## config.mk

```make
export PLATFORM = asap7
export DESIGN_NAME = univ_shift_reg
export DESIGN_NICKNAME = d
export VERILOG_FILES = /design/src/rtl/univ_shift_reg.sv
export SDC_FILE = /design/constraint.sdc
export NUM_CORES = 1
export LEC_CHECK = 0
export BUFFER_PORTS_ARGS = -buffer_cell BUFx3_ASAP7_75t_R
export CELL_PAD_IN_SITES_DETAIL_PLACEMENT = 0
export CELL_PAD_IN_SITES_GLOBAL_PLACEMENT = 1
export CORE_MARGIN = 0.75
export CORE_UTILIZATION = 33
export CORNER = WC
export CTS_CLUSTER_SIZE = 30
export DETAILED_ROUTE_END_ITERATION = 6
export PLACE_DENSITY = 0.71
export SLEW_MARGIN = 40
export SYNTH_ARGS = -nofsm -noshare
export SYNTH_HDL_FRONTEND = slang
export SYNTH_SLANG_ARGS = --single-unit
```

## constraint.sdc

```tcl
# times in ps, capacitances in fF
create_clock -name clk -period 330 [get_ports clk]
set_input_delay 99 -clock clk [delete_from_list [all_inputs] [get_ports clk]]
set_output_delay 99 -clock clk [all_outputs]
set_load 0.5 [all_outputs]
```

## src/rtl/univ_shift_reg.sv

```systemverilog
// Universal shift register: load, bidirectional/arithmetic shift, rotate and clear,
// with a saturating shift counter and a one-cycle done pulse for SERDES use.
module univ_shift_reg #(
  parameter  int WIDTH = 4,
  localparam int CW    = $clog2(WIDTH + 1)
) (
  input  logic             clk,
  input  logic             rst,
  input  logic             en,
  input  logic [2:0]       mode,
  input  logic             sin_l,
  input  logic             sin_r,
  input  logic [WIDTH-1:0] d,
  output logic [WIDTH-1:0] q,
  output logic             sout_l,
  output logic             sout_r,
  output logic [CW-1:0]    cnt,
  output logic             done
);

  localparam logic [CW-1:0] CNT_MAX  = CW'(WIDTH);
  localparam logic [CW-1:0] CNT_LAST = CW'(WIDTH - 1);
  localparam logic [CW-1:0] CNT_ONE  = CW'(1);

  logic [WIDTH-1:0] q_r;
  logic [CW-1:0]    cnt_r;
  logic             done_r;
  logic [WIDTH-1:0] next_q_s;
  logic             shift_s;
  logic             cnt_clr_s;
  logic             cnt_sat_s;

  assign cnt_sat_s = (cnt_r == CNT_MAX);

  // Next register value and operation class for the selected mode
  always_comb begin
    next_q_s  = q_r;
    shift_s   = 1'b0;
    cnt_clr_s = 1'b0;
    case (mode)
      3'b000: begin
        next_q_s = q_r;
      end
      3'b001: begin
        next_q_s = {q_r[WIDTH-2:0], sin_l};
        shift_s  = 1'b1;
      end
      3'b010: begin
        next_q_s = {sin_r, q_r[WIDTH-1:1]};
        shift_s  = 1'b1;
      end
      3'b011: begin
        next_q_s = {q_r[WIDTH-2:0], q_r[WIDTH-1]};
        shift_s  = 1'b1;
      end
      3'b100: begin
        next_q_s = {q_r[0], q_r[WIDTH-1:1]};
        shift_s  = 1'b1;
      end
      3'b101: begin
        next_q_s  = d;
        cnt_clr_s = 1'b1;
      end
      3'b110: begin
        next_q_s = {q_r[WIDTH-1], q_r[WIDTH-1:1]};
        shift_s  = 1'b1;
      end
      3'b111: begin
        next_q_s  = {WIDTH{1'b0}};
        cnt_clr_s = 1'b1;
      end
      default: begin
        next_q_s  = q_r;
        shift_s   = 1'b0;
        cnt_clr_s = 1'b0;
      end
    endcase
  end

  // Register, counter and done-pulse state
  always_ff @(posedge clk or posedge rst) begin
    if (rst) begin
      q_r    <= {WIDTH{1'b0}};
      cnt_r  <= {CW{1'b0}};
      done_r <= 1'b0;
    end else if (en) begin
      q_r    <= next_q_s;
      done_r <= shift_s && (cnt_r == CNT_LAST);
      if (cnt_clr_s) begin
        cnt_r <= {CW{1'b0}};
      end else if (shift_s && !cnt_sat_s) begin
        cnt_r <= cnt_r + CNT_ONE;
      end else begin
        cnt_r <= cnt_r;
      end
    end else begin
      done_r <= 1'b0;
    end
  end

  assign q      = q_r;
  assign cnt    = cnt_r;
  assign done   = done_r;
  assign sout_l = q_r[WIDTH-1];
  assign sout_r = q_r[0];

endmodule

```

==> metrics.csv, run 1 <==
metric,value,unit
Worst Reg-to-Reg Cells,4,
row cnt,18,
CTS tree,done,
M3 Wirelength,72,um
ANT cells,0,
H-tree levels,1,
Critical R2R Capture,q[0],
"FF+latch count, synth",8,
Synth-to-Final Area Change,38.9,%
GPL Wtd Cong,0.480,
Ys Warns,1,
Gate Count Post-Synth,68,
Die H,6.53,um
Vias/cell,5.19,
Worst EP required,231,ps
status,completed,
"Seq/Total Area, Yosys",36.3,%
Core ar.,24.4,um^2
Clock transition at path regs,24,ps
Initial Utilization,34.2,%
grt ovf,0,
worst-margin pin slew,111,ps
share of layout cells above drive strength 1,48.0,%
fmax,3.14,GHz
synth unique cells,24,
WP buf/inv,2,
critical path class,reg2out,
Worst-Skew Late Latency,55,ps
synthesized area per cell,0.123,um^2
Slew headroom,65.3,%
cts bufs inserted,3,
setup tns final,0,ps
"Setup violations, final",0,
cell area after synthesis,8.35,um^2
die area,42.7,um^2
Hold Fails Final Rpt,0,
"Arr. time, crit path",219,ps
Worst R2R Setup Slack,70,ps
DR pass1 iterations,2,
via count,695,
largest net degree at the start of global routing,11,
endpoint type of the worst setup path,output pin,
vias in the first global route,700,
dominant register cell in the synthesized netlist,DFFASRHQNx1,
Leak,112,nW
Startpoint Class,register,
die width,6.53,um
Critical-path top delay cell,DFFASRHQNx1,
final setup skew,4.64,ps
CTS Root Cell,BUFx2,
placed cell count,130,
DRT iter0 DRCs,5,
fin worst setup slack,12.0,ps
Post-Place Worst Slack,3.47,ps
pwr/cell area,7200,nW/um^2
WL M2,68,um
Tcrit/Tclk final,96.4,%
routed len/inst,1.19,um
largest fanout on the critical path,4,
dpl hpwl,129,um
worst-path cell chain,INVx1 -> BUFx3,
FF-to-FF Start,q[3],
"non-filler cells, final",134,
Max Slew Vio Count,0,
VDD IR max,0.00315,V
worst hold path class,in2async,
clk sinks,8,
WL final,160,um
share of flip-flops with an asynchronous set or reset,100,%
I/O pin cnt,22,
max cap viols,0,
port bufs,21,
CTS max path bufs,2,
RSZ-0062 raised after global routing,no,
first-pass GRT wire length,277,um
# nets final,112,
min Tclk post-route,318,ps
largest stage delay on the critical path,115,ps
Final ANT Viol Nets,0,
GRT Util Overall,5.18,%
M4 WL,12,um
detailed-route DRC error count,0,
critical path's top delay family,flip-flops,
-- cells in the final DEF, fill, tap and decap left out --
master and count:
OA31x2 1, XOR2x2 1, OR3x1 6, OR2x2 1
DFFASRHQNx1 8, INVx1 11, AND4x2 2, INVx2 3
BUFx3 21, AND2x2 1, AOI21x1 1, TIEHIx1 8
NOR2x1 2, NAND2x1 3, AO21x1 8, AO21x2 1
OA211x2 3, OA22x2 3, AND3x1 3, AND2x4 1
BUFx2 7, OA21x2 2, AND4x1 1
-- per-stage QoR --
stage	instance area, um^2	utilization [%]	power, mW	hold slack [ps]
after floorplan	8.66	-	0.0549	93.2
after global placement	11.3	46.3	0.0686	102
after detailed placement	11.3	46.3	0.0686	101
after CTS	11.5	47.2	0.0830	62.8
after global routing	11.6	47.6	0.0877	64.1
final	11.6	47.6	0.0836	64.0
-- worst reg2reg max path, stage delays in order, from the launching register on --
cell and delay, ps:
DFFASRHQNx1 93, INVx1 36, AO21x1 33, OA211x2 39, OA22x2 33
-- kinds of logic (layout without fill, tap and decap cells) --
logic type | count (synthesis) | in the layout | synth area share (%)
xor gates and xnor gates | 1 | 1 | 1.92
and+or+nand+nor | 20 | 20 | 22.5
DFF | 8 | 8 | 36.3
other | 1 | 8 | 0.524
buffers and inverters | 19 | 42 | 13.3
AOI/OAI and AO/OA | 19 | 19 | 25.5
-- layout make-up --
class	instances	area (um^2)
Timing Repair Buffer	25	2.13
Tie cell	8	0.350
Clock buffer	3	0.219
Tap cell	36	1.05
Multi-Input combinational cell	40	4.17
Fill cell	151	12.8
Sequential cell	8	3.03
Inverter	14	0.656
-- sequential cells by signal (all words and copies together), names as in the netlist --
name / flops
cnt: 3
done: 1
q: 4
-- layer usage --
layer / track usage, % / share of wire, % / vias up
M1: - / - / 277
M2: 11.7 / 43 / 369
M3: 8.80 / 45 / 33
M4: 3.43 / 7.5 / 16
M5: 1.78 / 4.4 / 0
M6: 0 / 0 / 0
M7: 0 / 0 / -
-- power by group --
group / internal, mW / leakage [nW] / switching [mW]
Clock: 0.00721 / 2.83 / 0.00710
Sequential: 0.0270 / 18.5 / 0.00482
Combinational: 0.0224 / 90.8 / 0.0149
Total: 0.0566 / 112 / 0.0268
-- Yosys cell counts (2+ instances only) --
cell	count	area share [%]
NAND2x1	3	3.1
INVx1	12	6.3
OA211x2	3	4.2
AND4x2	2	2.8
INVx2	2	1.4
AND3x1	3	3.1
DFFASRHQNx1	8	36
BUFx3	2	2.1
OA21x2	2	2.4
OR3x1	6	6.3
BUFx2	2	1.7
AO21x1	8	8.4
NOR2x1	2	2.1
OA22x2	3	5.2
-- worst max-delay path by stage --
stage                     slack (ps)  startpoint     end  cells after the start
final                             12        q[1]    q[1]                      2
after global routing             0.2        q[1]    q[1]                      2
after CTS                          5      cnt[0]  cnt[0]                      2
after detailed placement           3     mode[2]  cnt[2]                      5
after global placement             4     mode[2]    q[3]                      5
after floorplan                    9     mode[1]  cnt[2]                      5
-- repair_timing --
action,CTS,global route
hold buffers,0,0
setup endpoints to repair,0,3
setup buffers,0,1
gates resized for setup,0,1
Note: power is estimated with default switching activity, not from simulation.
==> run 2, diff against run 1 <==
--- a/config.mk
+++ b/config.mk
@@ -7,13 +7,13 @@
 export LEC_CHECK = 0
 export BUFFER_PORTS_ARGS = -buffer_cell BUFx3_ASAP7_75t_R
 export CELL_PAD_IN_SITES_DETAIL_PLACEMENT = 0
-export CELL_PAD_IN_SITES_GLOBAL_PLACEMENT = 1
+export CELL_PAD_IN_SITES_GLOBAL_PLACEMENT = 2
 export CORE_MARGIN = 0.75
-export CORE_UTILIZATION = 33
+export CORE_UTILIZATION = 27
 export CORNER = WC
 export CTS_CLUSTER_SIZE = 30
 export DETAILED_ROUTE_END_ITERATION = 6
-export PLACE_DENSITY = 0.71
+export PLACE_DENSITY = 0.72
 export SLEW_MARGIN = 40
 export SYNTH_ARGS = -nofsm -noshare
 export SYNTH_HDL_FRONTEND = slang
==> metrics.csv, run 2 (synthesis results as in run 1) <==
metric,value,unit
fin worst setup slack,11.4,ps
GRT Util Overall,4.77,%
grt M2 use,9.84,%
worst hold path class,in2async,
Tcrit/Tclk final,96.6,%
DR pass1 iterations,2,
Area after DPL,11.7,um^2
Post-Place Worst Slack,5.12,ps
"non-filler cells, final",142,
Tot Pwr,85.6,uW
cts bufs inserted,3,
# nets final,116,
Leak,119,nW
max cap viols,0,
M3 Usage GRT,8.73,%
Clock transition at path regs,26,ps
status,completed,
row cnt,20,
clk sinks,8,
I/O pin cnt,22,
routed len/inst,1.25,um
most frequent cells in the layout,"BUFx3 (22), INVx1 (10), BUFx2 (9)",
share of layout cells above drive strength 1,51.0,%
via count,729,
endpoint type of the worst setup path,output pin,
worst-margin pin slew,110,ps
Slew headroom,65.7,%
CTS Root Cell,BUFx2,
Die H,7.06,um
die width,7.06,um
Max Slew Vio Count,0,
pwr/cell area,7070,nW/um^2
port bufs,21,
ANT cells,0,
Initial Utilization,28.1,%
CTS tree,done,
CTS max path bufs,2,
min Tclk post-route,319,ps
largest stage delay on the critical path,98,ps
final instance area,12.1,um^2
Critical-path top delay cell,DFFASRHQNx1,
largest fanout on the critical path,3,
Worst Reg-to-Reg Cells,4,
Filler Cell Count,181,
worst-path cell chain,INVx1 -> BUFx3,
Final Core Density,40.7,%
Worst EP required,231,ps
global route hottest layer,M2,
M4 Usage GRT,2.10,%
VDD IR max,0.00319,V
Core ar.,29.7,um^2
Synth-to-Final Area Change,45.0,%
"Setup violations, final",0,
RSZ-0062 raised after global routing,no,
first-pass GRT wire length,298,um
"Hold-fix buffers, CTS",0,
WHS,62.3,ps
WL final,177,um
setup tns final,0,ps
placed cell count,137,
Hold Fails Final Rpt,0,
fmax,3.14,GHz
"commonest non-fill, non-tap cell in the layout",BUFx3,
vias in the first global route,726,
Vias/cell,5.13,
H-tree levels,1,
Worst-Skew Late Latency,56,ps
grt ovf,0,
GPL Wtd Cong,0.483,
Largest register FFs,4,
DRT iter0 DRCs,13,
Final ANT Viol Nets,0,
dpl hpwl,143,um
largest net degree at the start of global routing,9,
die area,49.9,um^2
final setup skew,0.105,ps
"Arr. time, crit path",220,ps
detailed-route DRC error count,0,
critical path class,reg2out,
Startpoint Class,register,
-- run 2: worst max-delay path: cells and delay by family, from the launching register on --
| family | cells | cell delay (ps) |
|---|---|---|
| flops | 1 | 98 |
| buf+inv | 2 | 65 |
-- run 2: final cells by class --
type / count / area, um^2 / area share (%)
multi-input cells: 40 / 4.17 / 34.4
flip-flops and latches: 8 / 3.03 / 25.0
repair buffers: 29 / 2.51 / 20.7
well taps: 40 / 1.17 / 9.63
inverters: 14 / 0.671 / 5.54
tie cells: 8 / 0.350 / 2.89
clock buffers: 3 / 0.219 / 1.81
-- run 2: timing repair --
action                                  in CTS  in global routing
resized for setup                            0                  2
endpoints found under the hold margin        0                  0
setup buffers                                0                  2
endpoints found under the setup margin       0                  6
-- run 2: final timing paths --
path,from,endpoint,slack (ps)
worst max-delay path,q[2],q[2],11
min in group clk,en,q[3],104
max in group asynchronous,rst,cnt[1],238
worst min register to register,cnt[2],done,111
worst max register to register,q[1],q[0],67
worst min-delay path,rst,q[1],62
-- run 2: power by group --
group          internal, mW  leakage, nW  switching (mW)
sequential           0.0270         18.5         0.00443
combinational        0.0234         97.4          0.0156
clock               0.00724         2.83         0.00785
-- run 2: per-layer routing --
metal  routed length, um  part of all wire, %  up-vias
M2                    72                   41      386
M7                     0                    0        -
M5                    10                  5.6        0
M4                    11                  6.2       16
M1                     -                    -      285
M3                    83                   47       42
M6                     0                    0        0
==> run 3, diff against run 2 <==
--- a/config.mk
+++ b/config.mk
@@ -8,11 +8,13 @@
 export BUFFER_PORTS_ARGS = -buffer_cell BUFx3_ASAP7_75t_R
 export CELL_PAD_IN_SITES_DETAIL_PLACEMENT = 0
 export CELL_PAD_IN_SITES_GLOBAL_PLACEMENT = 2
+export CORE_ASPECT_RATIO = 0.8
 export CORE_MARGIN = 0.75
 export CORE_UTILIZATION = 27
 export CORNER = WC
 export CTS_CLUSTER_SIZE = 30
 export DETAILED_ROUTE_END_ITERATION = 6
+export HOLD_SLACK_MARGIN = 5.0
 export PLACE_DENSITY = 0.72
 export SLEW_MARGIN = 40
 export SYNTH_ARGS = -nofsm -noshare
==> metrics.csv, run 3 (synthesis results as in run 1) <==
metric,value,unit
Tot Pwr,85.1,uW
max cap viols,0,
WP buf/inv,2,
Critical-path top delay cell,DFFASRHQNx1,
Initial Utilization,27.7,%
fmax,3.17,GHz
Synth-to-Final Area Change,41.9,%
largest fanout on the critical path,3,
die width,7.72,um
RSZ-0062 raised after global routing,no,
Filler Cell Count,175,
status,completed,
Clock transition at path regs,24,ps
"Setup violations, final",0,
Worst EP required,231,ps
# nets final,114,
Core ar.,30.2,um^2
setup tns final,0,ps
largest stage delay on the critical path,96,ps
final setup skew,3.10,ps
Vias/cell,5.15,
VDD IR max,0.00139,V
GPL Wtd Cong,0.493,
Leak,117,nW
critical path class,reg2out,
row cnt,18,
CTS Root Cell,BUFx2,
register area,3.03,um^2
detailed-route DRC error count,0,
endpoint type of the worst setup path,output pin,
Area after DPL,11.5,um^2
critical path's top delay family,flip-flops,
routed len/inst,1.26,um
most frequent cells in the layout,"BUFx3 (22), INVx1 (10), AO21x1 (8), DFFASRHQNx1 (8), TIEHIx1 (8)",
Startpoint Class,register,
GRT Util Overall,4.61,%
min Tclk post-route,315,ps
Worst-Skew Late Latency,56,ps
Tcrit/Tclk final,95.6,%
port bufs,21,
area of the multi-input gates,4.17,um^2
CP Launch Point,q[2],
Slew headroom,65.3,%
"Arr. time, crit path",216,ps
Hold Fails Final Rpt,0,
FF-to-FF Start,q[1],
Die H,6.48,um
worst-path cell chain,INVx1 -> BUFx3,
worst hold path class,in2async,
"commonest non-fill, non-tap cell in the layout",BUFx3,
share of layout cells above drive strength 1,50.0,%
final instance area,11.9,um^2
vias in the first global route,709,
worst-margin pin slew,111,ps
WL final,172,um
grt ovf,0,
DR pass1 iterations,2,
clk sinks,8,
ANT cells,0,
first-pass GRT wire length,274,um
via count,701,
cts bufs inserted,3,
Final ANT Viol Nets,0,
Max Slew Vio Count,0,
pwr/cell area,7180,nW/um^2
H-tree levels,1,
dpl hpwl,144,um
largest net degree at the start of global routing,9,
die area,50.0,um^2
DRT iter0 DRCs,6,
CTS max path bufs,2,
I/O pin cnt,22,
Largest register FFs,4,
CTS tree,done,
[run 3: changes by cell type in the layout (fill, tap and decap cells not counted), sizes merged]
cell	delta
BUF	-2
[run 3: repair_timing]
action,4_1_cts,5_1_grt
setup buffers,0,2
resized for setup,0,2
endpoints found under the setup margin,0,6
hold buffers,0,0
[run 3: power breakdown]
part | internal, mW | total [mW] | switching (mW)
registers | 0.0270 | 0.0311 | 0.00407
clock network | 0.00723 | 0.0150 | 0.00774
logic | 0.0232 | 0.0391 | 0.0158
[run 3: per-stage QoR]
step / hold slack (ps) / setup WS [ps] / std cells / util (%)
final: 63.1 / 14.5 / 136 / 39.3
after global routing: 64.2 / 5.18 / 136 / 39.3
after CTS: 63.8 / 1.97 / 134 / 38.7
after global placement: 102 / 2.87 / 131 / 38.0
after floorplan: 93.2 / 9.44 / 75 / -
after detailed placement: 102 / 9.14 / 131 / 38.0
[run 3: layout make-up]
class | count | area share [%]
Tie cell | 8 | 2.95
Sequential cell | 8 | 25.6
Inverter | 14 | 5.66
Clock buffer | 3 | 1.85
Multi-Input combinational cell | 40 | 35.2
Tap cell | 36 | 8.86
Timing Repair Buffer | 27 | 19.9
[run 3: worst paths after layout]
kind / to / slack, ps / cells after the start
max in group asynchronous: q[3] / 239 / 2
hold reg to reg: done / 107 / 1
hold / removal: cnt[2] / 63 / 2
setup reg to reg: q[0] / 65 / 4
min in group clk: q[3] / 105 / 3
setup / recovery: q[2] / 15 / 2
[run 3: routing by layer]
metal  global-route usage [%]  part of all wire [%]  wire [um]
M7                          0                     0          0
M6                          0                     0          0
M5                       2.79                   6.4         11
M4                       2.37                   6.4         11
M3                       8.68                    44         76
M2                       8.99                    42         73
[run 3: worst register-to-register path, stage delays in order, from the launching register on]
cell	delay (ps)
DFFASRHQNx1	94
BUFx2	45
OR3x1	47
NAND2x1	18
OA22x2	33
